--- src/rtl/deemph_pkg.sv ---
// rtl/deemph_pkg.sv - shared mode encodings, coefficient constants and FSM encoding for the de-emphasis block
package deemph_pkg;

    localparam logic [1:0] MODE_BYPASS = 2'd0;
    localparam logic [1:0] MODE_50US   = 2'd1;
    localparam logic [1:0] MODE_75US   = 2'd2;

    // A = (1 - exp(-1/(Fs*tau))) * 2^16
    localparam int COEF_50US_48K  = 22332;
    localparam int COEF_75US_48K  = 15895;
    localparam int COEF_50US_192K = 6483;
    localparam int COEF_75US_192K = 4397;

    typedef enum logic [1:0] {
        ST_IDLE = 2'd0,
        ST_CALC = 2'd1,
        ST_OUT  = 2'd2
    } deemph_state_e;

endpackage

--- src/rtl/deemph_update.sv ---
// rtl/deemph_update.sv - single-channel de-emphasis state update, rounding and saturation
//
// Ports:
//   x      : signed input sample (DATA_WIDTH)
//   s      : signed filter state with GUARD fractional bits (DATA_WIDTH+GUARD)
//   coef   : unsigned Q0.COEF_WIDTH filter coefficient A
//   bypass : load the state straight from the scaled input
//   s_next : updated state
//   y      : rounded, saturated output sample
module deemph_update #(
    parameter int DATA_WIDTH = 16,
    parameter int GUARD      = 8,
    parameter int COEF_WIDTH = 16
) (
    input  logic [DATA_WIDTH-1:0]       x,
    input  logic [DATA_WIDTH+GUARD-1:0] s,
    input  logic [COEF_WIDTH-1:0]       coef,
    input  logic                        bypass,
    output logic [DATA_WIDTH+GUARD-1:0] s_next,
    output logic [DATA_WIDTH-1:0]       y
);

    localparam int SW = DATA_WIDTH + GUARD;
    localparam int PW = SW + COEF_WIDTH + 2;

    localparam logic signed [PW-1:0] S_MAX = $signed({{(PW-SW+1){1'b0}}, {(SW-1){1'b1}}});
    localparam logic signed [PW-1:0] S_MIN = $signed({{(PW-SW+1){1'b1}}, {(SW-1){1'b0}}});
    localparam logic signed [SW:0]   RND   = $signed({{(SW+1-GUARD){1'b0}}, 1'b1, {(GUARD-1){1'b0}}});
    localparam logic signed [SW:0]   Y_MAX = $signed({{(GUARD+2){1'b0}}, {(DATA_WIDTH-1){1'b1}}});
    localparam logic signed [SW:0]   Y_MIN = $signed({{(GUARD+2){1'b1}}, {(DATA_WIDTH-1){1'b0}}});

    logic signed [SW-1:0]       xe;
    logic signed [SW:0]         d;
    logic signed [COEF_WIDTH:0] a_s;
    logic signed [PW-1:0]       p;
    logic signed [PW-1:0]       filt;
    logic        [SW-1:0]       s_upd;
    logic signed [SW:0]         r;
    logic signed [SW:0]         y_wide;

    assign xe   = $signed({x, {GUARD{1'b0}}});
    assign d    = $signed({xe[SW-1], xe}) - $signed({s[SW-1], s});
    assign a_s  = $signed({1'b0, coef});
    assign p    = PW'(d) * PW'(a_s);
    // Arithmetic shift floors, so a shrinking positive error can stall a few
    // LSBs below target; the GUARD bits keep that below half an output LSB.
    assign filt = PW'($signed(s)) + (p >>> COEF_WIDTH);

    // The update always lies between s and xe, so this clamp never engages
    // in practice; it keeps the state width honest.
    always_comb begin
        if (filt > S_MAX) begin
            s_upd = {1'b0, {(SW-1){1'b1}}};
        end else if (filt < S_MIN) begin
            s_upd = {1'b1, {(SW-1){1'b0}}};
        end else begin
            s_upd = filt[SW-1:0];
        end
    end

    assign s_next = bypass ? xe : s_upd;

    assign r      = $signed({s_next[SW-1], s_next}) + RND;
    assign y_wide = r >>> GUARD;

    always_comb begin
        if (y_wide > Y_MAX) begin
            y = {1'b0, {(DATA_WIDTH-1){1'b1}}};
        end else if (y_wide < Y_MIN) begin
            y = {1'b1, {(DATA_WIDTH-1){1'b0}}};
        end else begin
            y = y_wide[DATA_WIDTH-1:0];
        end
    end

endmodule

--- src/rtl/multi_channel_deemphasis.sv ---
// rtl/multi_channel_deemphasis.sv - NUM_CH-channel FM de-emphasis IIR sharing one update datapath
//
// Ports:
//   clk       : system clock
//   reset_n   : asynchronous active-low reset
//   clear     : synchronous clear of all channel states
//   mode      : 0/3 bypass, 1 = 50 us, 2 = 75 us (sampled at accept)
//   in_data   : packed signed samples, channel k in [k*DATA_WIDTH +: DATA_WIDTH]
//   in_valid  : sample set valid
//   in_ready  : block idle and able to accept a set
//   out_data  : packed filtered samples, held between pulses
//   out_valid : one-cycle pulse when out_data carries a complete set
module multi_channel_deemphasis
    import deemph_pkg::*;
#(
    parameter int DATA_WIDTH = 16,
    parameter int NUM_CH     = 2,
    parameter int GUARD      = 8,
    parameter int COEF_WIDTH = 16,
    parameter int COEF_50    = COEF_50US_48K,
    parameter int COEF_75    = COEF_75US_48K
) (
    input  logic                         clk,
    input  logic                         reset_n,
    input  logic                         clear,
    input  logic [1:0]                   mode,
    input  logic [NUM_CH*DATA_WIDTH-1:0] in_data,
    input  logic                         in_valid,
    output logic                         in_ready,
    output logic [NUM_CH*DATA_WIDTH-1:0] out_data,
    output logic                         out_valid
);

    localparam int SW   = DATA_WIDTH + GUARD;
    localparam int CH_W = (NUM_CH > 1) ? $clog2(NUM_CH) : 1;
    localparam logic [CH_W-1:0]       LAST_CH = CH_W'(NUM_CH - 1);
    localparam logic [COEF_WIDTH-1:0] A_50    = COEF_WIDTH'(COEF_50);
    localparam logic [COEF_WIDTH-1:0] A_75    = COEF_WIDTH'(COEF_75);

    deemph_state_e                state_q;
    deemph_state_e                state_d;
    logic [CH_W-1:0]              ch_q;
    logic [NUM_CH*DATA_WIDTH-1:0] x_lat_q;
    logic [NUM_CH*DATA_WIDTH-1:0] out_data_q;
    logic [1:0]                   mode_q;
    logic                         clear_pend_q;
    logic [SW-1:0]                st_q [NUM_CH];

    logic [DATA_WIDTH-1:0]        x_sel;
    logic [SW-1:0]                st_sel;
    logic [COEF_WIDTH-1:0]        coef_sel;
    logic                         bypass_sel;
    logic [SW-1:0]                s_next;
    logic [DATA_WIDTH-1:0]        y_new;

    // FSM state register
    always_ff @(posedge clk or negedge reset_n) begin
        if (!reset_n) begin
            state_q <= ST_IDLE;
        end else begin
            state_q <= state_d;
        end
    end

    // FSM next state
    always_comb begin
        state_d = state_q;
        case (state_q)
            ST_IDLE: if (in_valid) state_d = ST_CALC;
            ST_CALC: if (ch_q == LAST_CH) state_d = ST_OUT;
            ST_OUT:  state_d = ST_IDLE;
            default: state_d = ST_IDLE;
        endcase
    end

    // FSM outputs
    always_comb begin
        in_ready  = 1'b0;
        out_valid = 1'b0;
        case (state_q)
            ST_IDLE: in_ready  = 1'b1;
            ST_OUT:  out_valid = 1'b1;
            default: ;
        endcase
    end

    // Channel mux into the shared datapath; mode comes from the latched copy
    // so a change during CALC only affects the next set.
    always_comb begin
        x_sel  = x_lat_q[int'(ch_q)*DATA_WIDTH +: DATA_WIDTH];
        st_sel = st_q[ch_q];
        case (mode_q)
            MODE_50US: begin
                coef_sel   = A_50;
                bypass_sel = 1'b0;
            end
            MODE_75US: begin
                coef_sel   = A_75;
                bypass_sel = 1'b0;
            end
            default: begin
                coef_sel   = '0;
                bypass_sel = 1'b1;
            end
        endcase
    end

    deemph_update #(
        .DATA_WIDTH (DATA_WIDTH),
        .GUARD      (GUARD),
        .COEF_WIDTH (COEF_WIDTH)
    ) u_update (
        .x      (x_sel),
        .s      (st_sel),
        .coef   (coef_sel),
        .bypass (bypass_sel),
        .s_next (s_next),
        .y      (y_new)
    );

    // Datapath: latch at accept, write back one channel per CALC cycle.
    // A clear seen mid-set is deferred to the OUT edge so the set in flight
    // still uses and reports the old states.
    always_ff @(posedge clk or negedge reset_n) begin
        if (!reset_n) begin
            ch_q         <= '0;
            x_lat_q      <= '0;
            mode_q       <= MODE_BYPASS;
            clear_pend_q <= 1'b0;
            out_data_q   <= '0;
            for (int k = 0; k < NUM_CH; k++) begin
                st_q[k] <= '0;
            end
        end else begin
            case (state_q)
                ST_IDLE: begin
                    if (clear) begin
                        for (int k = 0; k < NUM_CH; k++) begin
                            st_q[k] <= '0;
                        end
                    end
                    if (in_valid) begin
                        x_lat_q <= in_data;
                        mode_q  <= mode;
                        ch_q    <= '0;
                    end
                end
                ST_CALC: begin
                    st_q[ch_q] <= s_next;
                    out_data_q[int'(ch_q)*DATA_WIDTH +: DATA_WIDTH] <= y_new;
                    ch_q <= (ch_q == LAST_CH) ? '0 : ch_q + CH_W'(1);
                    if (clear) begin
                        clear_pend_q <= 1'b1;
                    end
                end
                ST_OUT: begin
                    if (clear || clear_pend_q) begin
                        for (int k = 0; k < NUM_CH; k++) begin
                            st_q[k] <= '0;
                        end
                    end
                    clear_pend_q <= 1'b0;
                end
                default: ;
            endcase
        end
    end

    assign out_data = out_data_q;

endmodule

--- config.mk ---
export PLATFORM = asap7
export DESIGN_NAME = multi_channel_deemphasis
export DESIGN_NICKNAME = d
export VERILOG_FILES = /design/src/rtl/deemph_pkg.sv /design/src/rtl/deemph_update.sv /design/src/rtl/multi_channel_deemphasis.sv
export SDC_FILE = /design/constraint.sdc
export NUM_CORES = 1
export LEC_CHECK = 0
export BUFFER_PORTS_ARGS = -buffer_cell BUFx4_ASAP7_75t_R
export CORE_ASPECT_RATIO = 0.7
export CORE_UTILIZATION = 30
export CORNER = BC
export DETAILED_ROUTE_END_ITERATION = 12
export GPL_TIMING_DRIVEN = 0
export PLACE_DENSITY = 0.57
export SYNTH_ARGS = -nofsm -noshare
export SYNTH_HDL_FRONTEND = slang
export SYNTH_SLANG_ARGS = --single-unit
--- constraint.sdc ---
# times in ps, capacitances in fF
create_clock -name clk -period 1647 [get_ports clk]
set_input_delay 329.4 -clock clk [delete_from_list [all_inputs] [get_ports clk]]
set_output_delay 329.4 -clock clk [all_outputs]
set_load 0.5 [all_outputs]
Yosys cells after proc, flatten, opt, wreduce, memory -nomap -nowiden
Index checks and enable logic that the tools add are counted.
{ "classes": {"mux": 26, "reduce_logical": 12, "bitwise_logic": 1, "n_shift": 3, "order_cmp": 6, "mul": 1, "n_eq_ne": 9, "add_sub_neg": 5} }
{ "op_table": {"columns": ["cell", "count"], "rows": [
  ["2-to-1 mux 24 bit", 7],
  ["case mux 48 bit (3 select lines)", 1],
  ["2-to-1 mux 48 bit", 2],
  ["bitwise mux 48 bit", 1],
  ["> comparator 42 x 24 -> 1 bit, second input constant", 1],
  ["less-than comparator 42 x 24 -> 1 bit, second input constant", 1],
  ["multiplier 25 x 16 -> 41 bit", 1],
  ["negation 5 -> 33 bit", 1],
  ["variable shift 16 x 33 -> 32 bit, first input constant", 1],
  ["indexed part select 16 x 33 -> 32 bit", 1],
  ["bitwise mux 32 bit", 1],
  ["2-to-1 mux 16 bit", 2],
  ["indexed part select 32 x 6 -> 16 bit", 1],
  ["case mux 15 bit (2 select lines)", 1],
  ["adder 24 x 25 -> 26 bit", 1],
  ["adder 24 x 9 -> 25 bit, second input constant", 1],
  ["subtractor 24 x 24 -> 25 bit", 1],
  ["demux 24 bit (select 1 bit)", 1],
  ["> comparator 17 x 16 -> 1 bit, second input constant", 1],
  ["less-than comparator 17 x 16 -> 1 bit, second input constant", 1],
  ["!= test 2 bit, second input constant", 5],
  ["AND reduction 2 bit", 4],
  ["2-to-1 mux 1 bit", 5],
  ["equality test 2 x 1 -> 1 bit, second input constant", 2],
  ["15 further kinds", 19]
]} }
{ "totals": {"wordCells": 71, "register_bits": 118, "output_inout_bits": 34, "input_bits": 38} }

Depth between registers and ports, before layout
Gate-level depths: netlist (run 1).
{ "logic_depth": {"ltp_word": 17, "depth_mapped": 57, "ltp_nobuf": 48} }

Modules after synthesis
Synthesis (run 1) repeated with hierarchy kept, for this count alone.
{ "unflattened": {"cells_unflattened": 3246, "hier_area_um2": 375.668} }
{ "by_module_without_submodules": {"columns": ["mod", "area_each_um2", "n_inst", "cells_each", "seq_area_each_um2"], "rows": [
  ["deemph_update", 283.042, 1, 2659, 0.000],
  ["multi_channel_deemphasis", 92.627, 1, 587, 44.731]
]} }

Worst setup path before layout (run 1)
Ideal clock, no wire load.
{ "synth_timing": {"kind": "flip-flop to flip-flop", "startpoint": "register ch_q", "endpoint": "register out_data_q[3], in the netlist out_data[3]", "arrival_ps": 1239.5, "required_ps": 1632.3, "stages_incl_launch_ff": 55, "setup_slack_ps": 392.8, "setup_time_ps": 14.7, "cell_sequence": "DFFASRHQNx1 > BUFx6f > BUFx6f > BUFx2 > AND2x2 > AOI21x1 > XOR2x2 > AND3x1 > OA211x2 > OAI21x1 > AND2x2 > OA21x2 > OA21x2 > MAJx2 > MAJx2 > FAx1 > BUFx2 > INVx1 > (+19 left out) > INVx1 > OAI22x1 > AND2x2 > OR4x1 > OR2x2 > AND2x2 > AO21x1 > OAI21x1 > AND3x1 > BUFx6f > AO32x1 > BUFx3 > AND4x1 > BUFx6f > AND4x1 > BUFx6f > AND2x4 > OA31x2"} }
{ "synth_between": {"elab_chain_len": 17} }
{ "synth_rtl": {"columns": ["element", "line", "text"], "rows": [
  ["from (decl)", "multi_channel_deemphasis.sv:42", "logic [CH_W-1:0] ch_q;"],
  ["from (signal assigned)", "multi_channel_deemphasis.sv:151", "ch_q <= (ch_q == LAST_CH) ? '0 : ch_q + CH_W'(1);"],
  ["parallel branches: the longest is 16 deep, another holds less-than comparator 42 x 24 -> 1 bit", null, null],
  ["bitwise mux 32 bit *", "multi_channel_deemphasis.sv:150", "out_data_q[int'(ch_q)*DATA_WIDTH +: DATA_WIDTH] <= y_new;"],
  ["to (signal, indexed assignment)", "multi_channel_deemphasis.sv:150", null],
  ["to (decl)", "multi_channel_deemphasis.sv:44", "logic [NUM_CH*DATA_WIDTH-1:0] out_data_q;"]
]} }
Every way passes the cells marked *. The select of a mux whose other input is x is not followed.
A chain may end at the register's enable or synchronous reset.

Worst setup path in the final report (run 1)
{ "layout_timing": {"startpoint": "register ch_q", "endpoint": "register out_data_q[6], in the netlist out_data[6]"} }
The elaborated chain is that of the path after synthesis.

==> results of run 1 <==
metrics by stage:
| step | cell area (sq um) | setup WS, ps | hold slack [ps] | util | instances |
|---|---|---|---|---|---|
| floorplan | 291 | 393 | 36.6 | - | 2465 |
| global placement | 305 | 252 | 37.4 | 0.323 | 2774 |
| detailed placement | 305 | 251 | 38.4 | 0.323 | 2774 |
| CTS | 313 | 245 | 38.5 | 0.331 | 2803 |
| global route | 313 | 185 | 39.6 | 0.331 | 2804 |
| finish | 313 | 234 | 38.2 | 0.331 | 2804 |
path summary, 6_finish.rpt:
check	to	slack (ps)	cells after the start
max	out_data[6]$_DFFE_PN0P_	234	54
min	st_q[41]$_DFFE_PN0P_	38	1
max reg2reg	out_data[6]$_DFFE_PN0P_	234	54
min reg2reg	st_q[41]$_DFFE_PN0P_	38	1
max in group asynchronous	st_q[3]$_DFFE_PN0P_	1237	2
min in group asynchronous	x_lat_q[5]$_DFFE_PN0P_	282	1
registers in the layout, summed over array words and instances (netlist names):
| name | count |
|---|---|
| ch_q | 1 |
| x_lat_q | 32 |
| mode_q | 2 |
| out_data | 32 |
| clear_pend_q | 1 |
| state_q | 2 |
| st_q | 48 |
worst reg2reg max path, delay by kind of cell, from the launching register on:
kind / cells / stage delay, ps
XOR/XNOR: 1 / 45
flip-flops: 1 / 41
buffers and inverters: 18 / 411
AO/OA/AOI/OAI: 13 / 281
adder cells (fa/ha/maj): 8 / 276
AND/OR/NAND/NOR: 14 / 343
area by class of cell:
cell class / count / area share
Multi-Input combinational cell: 1726 / 0.688
Tap cell: 238 / 0.0222
Buffer: 97 / 0.0253
Tie cell: 118 / 0.0165
Clock buffer: 25 / 0.0225
Sequential cell: 118 / 0.143
Clock inverter: 4 / 0.00112
Timing Repair Buffer: 72 / 0.0242
Inverter: 406 / 0.0571
cell usage in the layout, fill, tap and decap left out, types with 36 or more instances in the layout:
cell type,n
NOR2x1_ASAP7_75t_R,99
DFFASRHQNx1_ASAP7_75t_R,118
AOI21x1_ASAP7_75t_R,44
AO32x1_ASAP7_75t_R,39
BUFx2_ASAP7_75t_R,83
NAND2x1_ASAP7_75t_R,136
AND2x2_ASAP7_75t_R,172
XNOR2x2_ASAP7_75t_R,156
AO21x1_ASAP7_75t_R,181
FAx1_ASAP7_75t_R,198
OA21x2_ASAP7_75t_R,82
OR2x2_ASAP7_75t_R,70
XOR2x2_ASAP7_75t_R,86
OR3x1_ASAP7_75t_R,38
AND3x1_ASAP7_75t_R,76
OAI22x1_ASAP7_75t_R,36
TIEHIx1_ASAP7_75t_R,118
BUFx4_ASAP7_75t_R,71
INVx1_ASAP7_75t_R,402
MAJx2_ASAP7_75t_R,65
OAI21x1_ASAP7_75t_R,39
logic make-up (layout without fill, tap and decap cells):
group                    after synthesis  in the layout
flip-flops                           118            118
AO/OA/AOI/OAI                        556            556
buffers and inverters                503            604
XOR/XNOR                             244            244
other                                  1            118
adder cells (fa/ha/maj)              263            263
AND/OR/NAND/NOR                      663            663
per-layer routing:
| layer | vias up | GRT usage | share of wire |
|---|---|---|---|
| M7 | - | 0 | 0 |
| M2 | 12801 | 0.259 | 0.46 |
| M1 | 7571 | - | - |
| M6 | 0 | 0 | 0.00050 |
| M3 | 1595 | 0.141 | 0.40 |
| M4 | 93 | 0.0274 | 0.13 |
| M5 | 8 | 0.00550 | 0.0073 |
==> out/metrics.json, run 1 <==
{
  "result_of_the_run": {"value": "completed"},
  "worstHoldPathType": {"value": "register to register"},
  "critical-path-top-delay-family": {"value": "buffers and inverters"},
  "grt_pass1_vias": {"value": 19051},
  "worstSkewPairLatency": {"value": 62, "unit": "ps"},
  "dieWidth": {"value": 38.9, "unit": "um"},
  "wirelength": {"value": 7980, "unit": "um"},
  "clk_root_buffer_cell": {"value": "BUFx8_ASAP7_75t_R"},
  "antenna_cells_inserted": {"value": 0},
  "endpoint_kind": {"value": "register"},
  "synth_flop_cell": {"value": "DFFASRHQNx1_ASAP7_75t_R"},
  "dp_hpwl": {"value": 6850, "unit": "um"},
  "floorplan.io_pins": {"value": 72},
  "synth_simple_gate_area_frac": {"value": 0.213},
  "syn_to_final_growth": {"value": 9.45, "unit": "%"},
  "final_net_count": {"value": 2792},
  "netlist.area_leader.share": {"value": 0.156},
  "critPathMaxFanout": {"value": 12},
  "cts_inserted_buffers": {"value": 17},
  "hold_violations": {"value": 0},
  "seq_area_frac_synth": {"value": 0.156},
  "worst_setup_skew_after_layout": {"value": 8.20, "unit": "ps"},
  "dr.first_iter.drc_count": {"value": 507},
  "post-synth-top-count-cell": {"value": "INVx1_ASAP7_75t_R"},
  "cts_hold_buf": {"value": 0},
  "rsz0062_at_grt": {"value": "no"},
  "relSlewSlack": {"value": 0.457},
  "floorplan.rows": {"value": 95},
  "max_freq": {"value": 708, "unit": "MHz"},
  "synth_comb_area_leader": {"value": "compound AO/OA/AOI/OAI gates"},
  "crit_arrival": {"value": 1457, "unit": "ps"},
  "synth_xor_area_frac": {"value": 0.137},
  "postCtsSetupBuffers": {"value": 0},
  "die_span_y": {"value": 27.8, "unit": "um"},
  "number_of_filler_instances_in_the_final_layout": {"value": 4624},
  "grt_pass1_wl": {"value": 11700, "unit": "um"},
  "drive_gt1_frac": {"value": 0.366},
  "number_of_distinct_library_cells_after_synthesis": {"value": 52},
  "footprint_of_the_multi_input_gates": {"value": 215, "unit": "sq um"},
  "post_synthesis_cell_area": {"value": 286, "unit": "sq um"},
  "cp-start-kind": {"value": "register"},
  "avgRoutedWirePerCell": {"value": 2.85, "unit": "um"},
  "final_antenna_net_count": {"value": 0},
  "timing.critical_path.slowest_stage_cell": {"value": "FAx1_ASAP7_75t_R"},
  "min_from": {"value": "st_q[41]$_DFFE_PN0P_"},
  "clock_tree_from_tritoncts": {"value": "done"},
  "fp.coreArea": {"value": 945, "unit": "sq um"},
  "post_synth_fa_ha_maj_area_fraction": {"value": 0.171},
  "gp_congestion": {"value": 0.629},
  "synth.largest_area_cell": {"value": "DFFASRHQNx1_ASAP7_75t_R"},
  "synth_cells": {"value": 2348},
  "critical_path.reg2reg.startpoint": {"value": "ch_q$_DFFE_PN0P_"},
  "slowest_cell_delay_on_critical_path": {"value": 70, "unit": "ps"},
  "synth-async-reset-ratio": {"value": 1.00},
  "yosysWarningCount": {"value": 1},
  "synth.ff_latch_count": {"value": 118},
  "maxSlewViolCount": {"value": 0},
  "synthesis.area_per_instance": {"value": 0.122, "unit": "sq um"},
  "ff_latch_area": {"value": 44.7, "unit": "sq um"},
  "detailed_route_vias_per_instance": {"value": 7.87},
  "global_route.overflow_total": {"value": 0},
  "cts_max_level": {"value": 4},
  "route.m3.wl": {"value": 3170, "unit": "um"},
  "setup_viol_count_final": {"value": 0},
  "die_area": {"value": 1080, "unit": "sq um"},
  "post_cts.resized_instances": {"value": 0},
  "drt_pass1_iterations": {"value": 4},
  "track_usage": {"value": 0.0877},
  "buffer_ports.inserted": {"value": 71},
  "wl_m2": {"value": 3680, "unit": "um"},
  "drv.max_cap_violation_count": {"value": 0},
  "synthTopCellsByCount": {"value": "INVx1_ASAP7_75t_R (402), FAx1_ASAP7_75t_R (198), AO21x1_ASAP7_75t_R (181)"},
  "synth_area_leaders": {"value": "DFFASRHQNx1_ASAP7_75t_R (16%), FAx1_ASAP7_75t_R (14%), XNOR2x2_ASAP7_75t_R (8.7%)"},
  "post_synthesis_compound_gate_area_fraction": {"value": 0.232},
  "finalSetupTns": {"value": 0, "unit": "ps"},
  "post-route-period-util": {"value": 0.858},
  "post-route-drc-count": {"value": 0},
  "path_clk_slew": {"value": 9, "unit": "ps"},
  "starting_density_of_the_core": {"value": 0.303},
  "worstMarginPinSlew": {"value": 174, "unit": "ps"},
  "critical_path_class": {"value": "register to register"},
  "numClockSinks": {"value": 118},
  "detailroute.wirelength.m4": {"value": 1060, "unit": "um"},
  "critical_path_buf_inv_count": {"value": 18},
  "final_period_minus_worst_setup_slack": {"value": 1413, "unit": "ps"},
  "required": {"value": 1692, "unit": "ps"},
  "grt_max_degree": {"value": 119},
  "routed-via-count": {"value": 22068},
  "clock_tree.buffer_depth": {"value": 2},
  "startpoint": {"value": "ch_q$_DFFE_PN0P_"}
}
Power of run 1 is left out: the tool's default activity adds up to more than one toggle a clock period on the data nets, which glitch-free logic cannot reach.
==> inputs of run 2 (changes only) <==
CORE_ASPECT_RATIO = unset   (was 0.7)
==> out/metrics.json, run 2 (same netlist as run 1, synthesis figures left out) <==
{
  "worst_setup_path_endpoint": {"value": "out_data[3]$_DFFE_PN0P_"},
  "endpoint_kind": {"value": "register"},
  "wirelength": {"value": 7730, "unit": "um", "change": "-3.1%"},
  "avgRoutedWirePerCell": {"value": 2.71, "unit": "um", "change": "-4.8%"},
  "maxSlewViolCount": {"value": 0, "change": "unchanged"},
  "cts_max_level": {"value": 4, "change": "unchanged"},
  "floorplan.io_pins": {"value": 72, "change": "unchanged"},
  "clock_tree_from_tritoncts": {"value": "done"},
  "r2r-end": {"value": "out_data[3]$_DFFE_PN0P_"},
  "detailroute.wirelength.m4": {"value": 700, "unit": "um", "change": "-34%"},
  "antenna_cells_inserted": {"value": 0, "change": "unchanged"},
  "die_area": {"value": 1080, "unit": "sq um", "change": "-0.18%"},
  "die_span_y": {"value": 32.9, "unit": "um", "change": "+18%"},
  "post_cts.resized_instances": {"value": 0, "change": "unchanged"},
  "path_clk_slew": {"value": 9, "unit": "ps", "change": "about the same"},
  "worstHoldPathType": {"value": "register to register"},
  "design_area": {"value": 314, "unit": "sq um", "change": "+0.27%"},
  "numClockSinks": {"value": 118, "change": "unchanged"},
  "cts_inserted_buffers": {"value": 17, "change": "unchanged"},
  "worstMarginPinSlew": {"value": 279, "unit": "ps", "change": "+105 ps"},
  "setup_viol_count_final": {"value": 0, "change": "unchanged"},
  "final_net_count": {"value": 2791, "change": "-0.036%"},
  "critical_path_class": {"value": "register to register"},
  "worst_setup_skew_after_layout": {"value": 5.31, "unit": "ps", "change": "-2.89 ps"},
  "grt_pass1_vias": {"value": 19010, "change": "-0.22%"},
  "required": {"value": 1689, "unit": "ps", "change": "-3 ps"},
  "gp_congestion": {"value": 0.627, "change": "-0.32%"},
  "buffer_ports.inserted": {"value": 71, "change": "unchanged"},
  "finalSetupTns": {"value": 0, "unit": "ps", "change": "unchanged"},
  "global_route.overflow_total": {"value": 0, "change": "unchanged"},
  "drive_gt1_frac": {"value": 0.366, "change": "+0.000494"},
  "dr.first_iter.drc_count": {"value": 411, "change": "-19%"},
  "track_usage": {"value": 0.0851, "change": "-0.00261"},
  "result_of_the_run": {"value": "completed"},
  "timing.critical_path.slowest_stage_cell": {"value": "FAx1_ASAP7_75t_R"},
  "post-place-ws": {"value": 246, "unit": "ps", "change": "-5.60 ps"},
  "critPathMaxFanout": {"value": 12, "change": "unchanged"},
  "final_core_utilization": {"value": 0.331, "change": "-0.000671"},
  "rsz0062_at_grt": {"value": "no"},
  "routed-via-count": {"value": 21587, "change": "-2.2%"},
  "slowest_cell_delay_on_critical_path": {"value": 79, "unit": "ps", "change": "+9 ps"},
  "final_antenna_net_count": {"value": 0, "change": "unchanged"},
  "largest_register_ffs": {"value": 48, "change": "unchanged"},
  "postCtsSetupBuffers": {"value": 0, "change": "unchanged"},
  "detailed_route_vias_per_instance": {"value": 7.56, "change": "-3.9%"},
  "hold_violations": {"value": 0, "change": "unchanged"},
  "critical_path.reg2reg.startpoint": {"value": "ch_q$_DFFE_PN0P_"},
  "post-route-drc-count": {"value": 0, "change": "unchanged"},
  "reg2reg_setup_slack": {"value": 225, "unit": "ps", "change": "-9 ps"},
  "cts_hold_buf": {"value": 0, "change": "unchanged"},
  "reg2regPathDepth": {"value": 54, "change": "unchanged"},
  "dieWidth": {"value": 32.9, "unit": "um", "change": "-15%"},
  "drv.max_cap_violation_count": {"value": 0, "change": "unchanged"},
  "relSlewSlack": {"value": 0.129, "change": "-0.328"},
  "floorplan.rows": {"value": 114, "change": "+20%"},
  "worstSkewPairLatency": {"value": 59, "unit": "ps", "change": "-2 ps"},
  "most-common-layout-cells": {"value": "INVx1_ASAP7_75t_R (402), FAx1_ASAP7_75t_R (198), AO21x1_ASAP7_75t_R (181)"},
  "starting_density_of_the_core": {"value": 0.301, "change": "-0.00141"},
  "top_register": {"value": "st_q"},
  "post-route-period-util": {"value": 0.863, "change": "+0.00555"},
  "dp_hpwl": {"value": 6460, "unit": "um", "change": "-5.6%"},
  "number_of_filler_instances_in_the_final_layout": {"value": 4758, "change": "+2.9%"},
  "final_period_minus_worst_setup_slack": {"value": 1422, "unit": "ps", "change": "+9.14 ps"},
  "clk_root_buffer_cell": {"value": "BUFx8_ASAP7_75t_R"},
  "route.m3.wl": {"value": 3710, "unit": "um", "change": "+17%"},
  "grt_max_degree": {"value": 119, "change": "unchanged"},
  "cp-start-kind": {"value": "register"},
  "placement.cell_area": {"value": 307, "unit": "sq um", "change": "+0.46%"},
  "minimum_setup_slack_in_the_final_design": {"value": 225, "unit": "ps", "change": "-9.15 ps"},
  "crit_arrival": {"value": 1464, "unit": "ps", "change": "+6 ps"},
  "syn_to_final_growth": {"value": 9.74, "unit": "%"},
  "startpoint": {"value": "ch_q$_DFFE_PN0P_"},
  "grt_pass1_wl": {"value": 11400, "unit": "um", "change": "-2.8%"},
  "drt_pass1_iterations": {"value": 4, "change": "unchanged"},
  "wl_m2": {"value": 3250, "unit": "um", "change": "-12%"},
  "fp.coreArea": {"value": 949, "unit": "sq um", "change": "+0.47%"},
  "max_freq": {"value": 703, "unit": "MHz", "change": "-0.64%"},
  "layout_commonest_cell": {"value": "INVx1_ASAP7_75t_R"},
  "clock_tree.buffer_depth": {"value": 2, "change": "unchanged"}
}
-- run 2: per-layer routing --
layer / vias to the layer above / global-route usage / part of all wire
M1: 7569 / - / -
M4: 50 / 0.0153 / 0.091
M2: 12665 / 0.223 / 0.42
M5: 0 / 0.00742 / 0.0084
M7: - / 0 / 0
M3: 1303 / 0.168 / 0.48
M6: 0 / 0 / 0
-- run 2: area by class of cell --
cell class	count	area [sq um]	share of cell area
Inverter	406	17.9	0.0569
Sequential cell	118	44.7	0.143
Clock buffer	23	6.37	0.0203
Tie cell	118	5.16	0.0164
Tap cell	286	8.34	0.0266
Multi-Input combinational cell	1726	215	0.686
Clock inverter	9	0.787	0.00251
Buffer	97	7.92	0.0252
Timing Repair Buffer	71	7.25	0.0231
-- run 2: worst min path at each step --
stage,start,cells after the start,end,slack [ps]
global placement,st_q[42]$_DFFE_PN0P_,1,st_q[42]$_DFFE_PN0P_,38
detailed placement,st_q[41]$_DFFE_PN0P_,1,st_q[41]$_DFFE_PN0P_,38
floorplan,st_q[39]$_DFFE_PN0P_,1,st_q[39]$_DFFE_PN0P_,37
global route,st_q[41]$_DFFE_PN0P_,1,st_q[41]$_DFFE_PN0P_,39
finish,st_q[42]$_DFFE_PN0P_,1,st_q[42]$_DFFE_PN0P_,38
CTS,st_q[41]$_DFFE_PN0P_,1,st_q[41]$_DFFE_PN0P_,38
-- run 2: critical path: cells and delay by family (launching register included) --
family          cells  cell delay (ps)
simple gates       15              349
buf+inv            17              372
flops               1               41
xor+xnor            1               49
compound gates     13              273
fa+ha+maj           8              285
-- run 2: per-stage QoR --
stage	std cells	hold slack (ps)
floorplan	2465	36.6
global placement	2822	37.8
global route	2854	39.1
finish	2854	38.2
detailed placement	2822	37.7
CTS	2854	38.3
Power of run 2 is left out for the same reason.
==> inputs of run 3 (changes only) <==
CORE_UTILIZATION = 55   (was 30)
PLACE_DENSITY = 0.84   (was 0.57)
==> out/metrics.json, run 3 (same netlist as run 1, synthesis figures left out) <==
{
  "fp.coreArea": {"value": 516, "unit": "sq um", "change": "-46%"},
  "grt_pass1_vias": {"value": 20440, "change": "+7.5%"},
  "post-route-drc-count": {"value": 0, "change": "unchanged"},
  "slowest_cell_delay_on_critical_path": {"value": 74, "unit": "ps", "change": "-5 ps"},
  "path_clk_slew": {"value": 9, "unit": "ps", "change": "about the same"},
  "critPathMaxFanout": {"value": 12, "change": "unchanged"},
  "critical_path_class": {"value": "register to register"},
  "wirelength": {"value": 7080, "unit": "um", "change": "-8.3%"},
  "most-common-layout-cells": {"value": "INVx1_ASAP7_75t_R (402), FAx1_ASAP7_75t_R (198), AO21x1_ASAP7_75t_R (181)"},
  "cp-start-kind": {"value": "register"},
  "postCtsSetupBuffers": {"value": 0, "change": "unchanged"},
  "grt_max_degree": {"value": 119, "change": "unchanged"},
  "design_area": {"value": 311, "unit": "sq um", "change": "-0.91%"},
  "hold_violations": {"value": 0, "change": "unchanged"},
  "global_route.overflow_total": {"value": 0, "change": "unchanged"},
  "final_net_count": {"value": 2793, "change": "+0.072%"},
  "worstHoldPathType": {"value": "register to register"},
  "drive_gt1_frac": {"value": 0.367, "change": "+0.000493"},
  "dr.first_iter.drc_count": {"value": 503, "change": "+22%"},
  "antenna_cells_inserted": {"value": 0, "change": "unchanged"},
  "max_freq": {"value": 712, "unit": "MHz", "change": "+1.3%"},
  "cts_inserted_buffers": {"value": 17, "change": "unchanged"},
  "numClockSinks": {"value": 118, "change": "unchanged"},
  "post_cts.resized_instances": {"value": 0, "change": "unchanged"},
  "drv.max_cap_violation_count": {"value": 0, "change": "unchanged"},
  "fin_worst_hold_slack": {"value": 38.9, "unit": "ps", "change": "+0.741 ps"},
  "die_span_y": {"value": 24.8, "unit": "um", "change": "-25%"},
  "total_instance_count_after_detailed_placement": {"value": 2704, "change": "-4.2%"},
  "worstMarginPinSlew": {"value": 121, "unit": "ps", "change": "-158 ps"},
  "largest_register_ffs": {"value": 48, "change": "unchanged"},
  "critical-path-top-delay-family": {"value": "buffers and inverters"},
  "clk_root_buffer_cell": {"value": "BUFx8_ASAP7_75t_R"},
  "layout_commonest_cell": {"value": "INVx1_ASAP7_75t_R"},
  "routed-via-count": {"value": 22097, "change": "+2.4%"},
  "dp_hpwl": {"value": 5930, "unit": "um", "change": "-8.3%"},
  "rsz0062_at_grt": {"value": "no"},
  "die_area": {"value": 615, "unit": "sq um", "change": "-43%"},
  "cts_hold_buf": {"value": 0, "change": "unchanged"},
  "grt_pass1_wl": {"value": 10900, "unit": "um", "change": "-4.4%"},
  "maxSlewViolCount": {"value": 0, "change": "unchanged"},
  "endpoint_kind": {"value": "register"},
  "dieWidth": {"value": 24.8, "unit": "um", "change": "-25%"},
  "top_register": {"value": "st_q"},
  "final_antenna_net_count": {"value": 0, "change": "unchanged"},
  "crit_arrival": {"value": 1447, "unit": "ps", "change": "-17 ps"},
  "relSlewSlack": {"value": 0.623, "change": "+0.494"},
  "timing.critical_path.slowest_stage_cell": {"value": "FAx1_ASAP7_75t_R"},
  "final_cells": {"value": 2738, "change": "-4.1%"},
  "number_of_filler_instances_in_the_final_layout": {"value": 2381, "change": "-50%"},
  "buffer_ports.inserted": {"value": 71, "change": "unchanged"},
  "floorplan.io_pins": {"value": 72, "change": "unchanged"},
  "track_usage": {"value": 0.138, "change": "+0.0532"},
  "finalSetupTns": {"value": 0, "unit": "ps", "change": "unchanged"},
  "cts_max_level": {"value": 4, "change": "unchanged"},
  "final_period_minus_worst_setup_slack": {"value": 1404, "unit": "ps", "change": "-17.8 ps"},
  "gp_congestion": {"value": 0.679, "change": "+8.1%"},
  "detailed_route_vias_per_instance": {"value": 8.07, "change": "+6.7%"},
  "syn_to_final_growth": {"value": 8.75, "unit": "%"},
  "required": {"value": 1689, "unit": "ps", "change": "about the same"},
  "clock_tree_from_tritoncts": {"value": "done"},
  "floorplan.rows": {"value": 84, "change": "-26%"},
  "placement.cell_area": {"value": 303, "unit": "sq um", "change": "-1.1%"},
  "result_of_the_run": {"value": "completed"},
  "post-route-period-util": {"value": 0.852, "change": "-0.0108"},
  "avgRoutedWirePerCell": {"value": 2.59, "unit": "um", "change": "-4.4%"},
  "critical_path_buf_inv_count": {"value": 17, "change": "unchanged"},
  "starting_density_of_the_core": {"value": 0.555, "change": "+0.253"},
  "clock_tree.buffer_depth": {"value": 2, "change": "unchanged"},
  "drt_pass1_iterations": {"value": 6, "change": "+2"},
  "worstSkewPairLatency": {"value": 62, "unit": "ps", "change": "+2 ps"},
  "setup_viol_count_final": {"value": 0, "change": "unchanged"},
  "worst_setup_skew_after_layout": {"value": 8.72, "unit": "ps", "change": "+3.40 ps"}
}
## run 3: changes by cell type in the layout (fill, tap and decap cells not counted), sizes merged
cell	change
CKINVDC	+1
BUF	-1
INV	+2
## run 3: worst paths after layout
check                                     startpoint                       end  slack (ps)  cells after the start
worst max-delay path                ch_q$_DFFE_PN0P_   out_data[6]$_DFFE_PN0P_         243                     54
worst min-delay path            st_q[41]$_DFFE_PN0P_      st_q[41]$_DFFE_PN0P_          39                      1
worst max register to register      ch_q$_DFFE_PN0P_   out_data[6]$_DFFE_PN0P_         243                     54
worst min register to register  st_q[41]$_DFFE_PN0P_      st_q[41]$_DFFE_PN0P_          39                      1
max in group asynchronous                    reset_n  out_data[22]$_DFFE_PN0P_        1260                      3
min in group asynchronous                    reset_n    x_lat_q[0]$_DFFE_PN0P_         267                      1
## run 3: worst register-to-register path, delay by kind of cell, from the launching register on
family                     cells  stage delay, ps
AOI/OAI and AO/OA             13             275
adders and majority gates      8             282
DFF                            1              43
and+or+nand+nor               15             360
xor gates and xnor gates       1              48
buffers and inverters         17             381
## run 3: through the flow
stage	worst slack (ps)	util
floorplan	393	-
finish	243	0.603
detailed placement	270	0.588
CTS	261	0.602
global route	210	0.603
global placement	283	0.588
## run 3: layout make-up
| type | count | area (sq um) | area share |
|---|---|---|---|
| buffer | 97 | 7.92 | 0.0255 |
| timing repair buffer | 73 | 7.89 | 0.0254 |
| clock inverter | 12 | 1.33 | 0.00427 |
| tap | 168 | 4.90 | 0.0158 |
| clock buffer | 20 | 5.79 | 0.0186 |
| multi-input combinational | 1726 | 215 | 0.693 |
| inverter | 406 | 17.9 | 0.0574 |
| tie | 118 | 5.16 | 0.0166 |
| sequential | 118 | 44.7 | 0.144 |
## run 3: routing by layer
layer | up-vias | wire (um) | global-route usage
M3 | 2070 | 3610 | 0.291
M6 | 0 | 6 | 0
M7 | - | 0 | 0
M2 | 12239 | 2150 | 0.305
M5 | 8 | 274 | 0.0366
M4 | 206 | 1040 | 0.0407
M1 | 7574 | - | -
Power of run 3 is left out for the same reason.
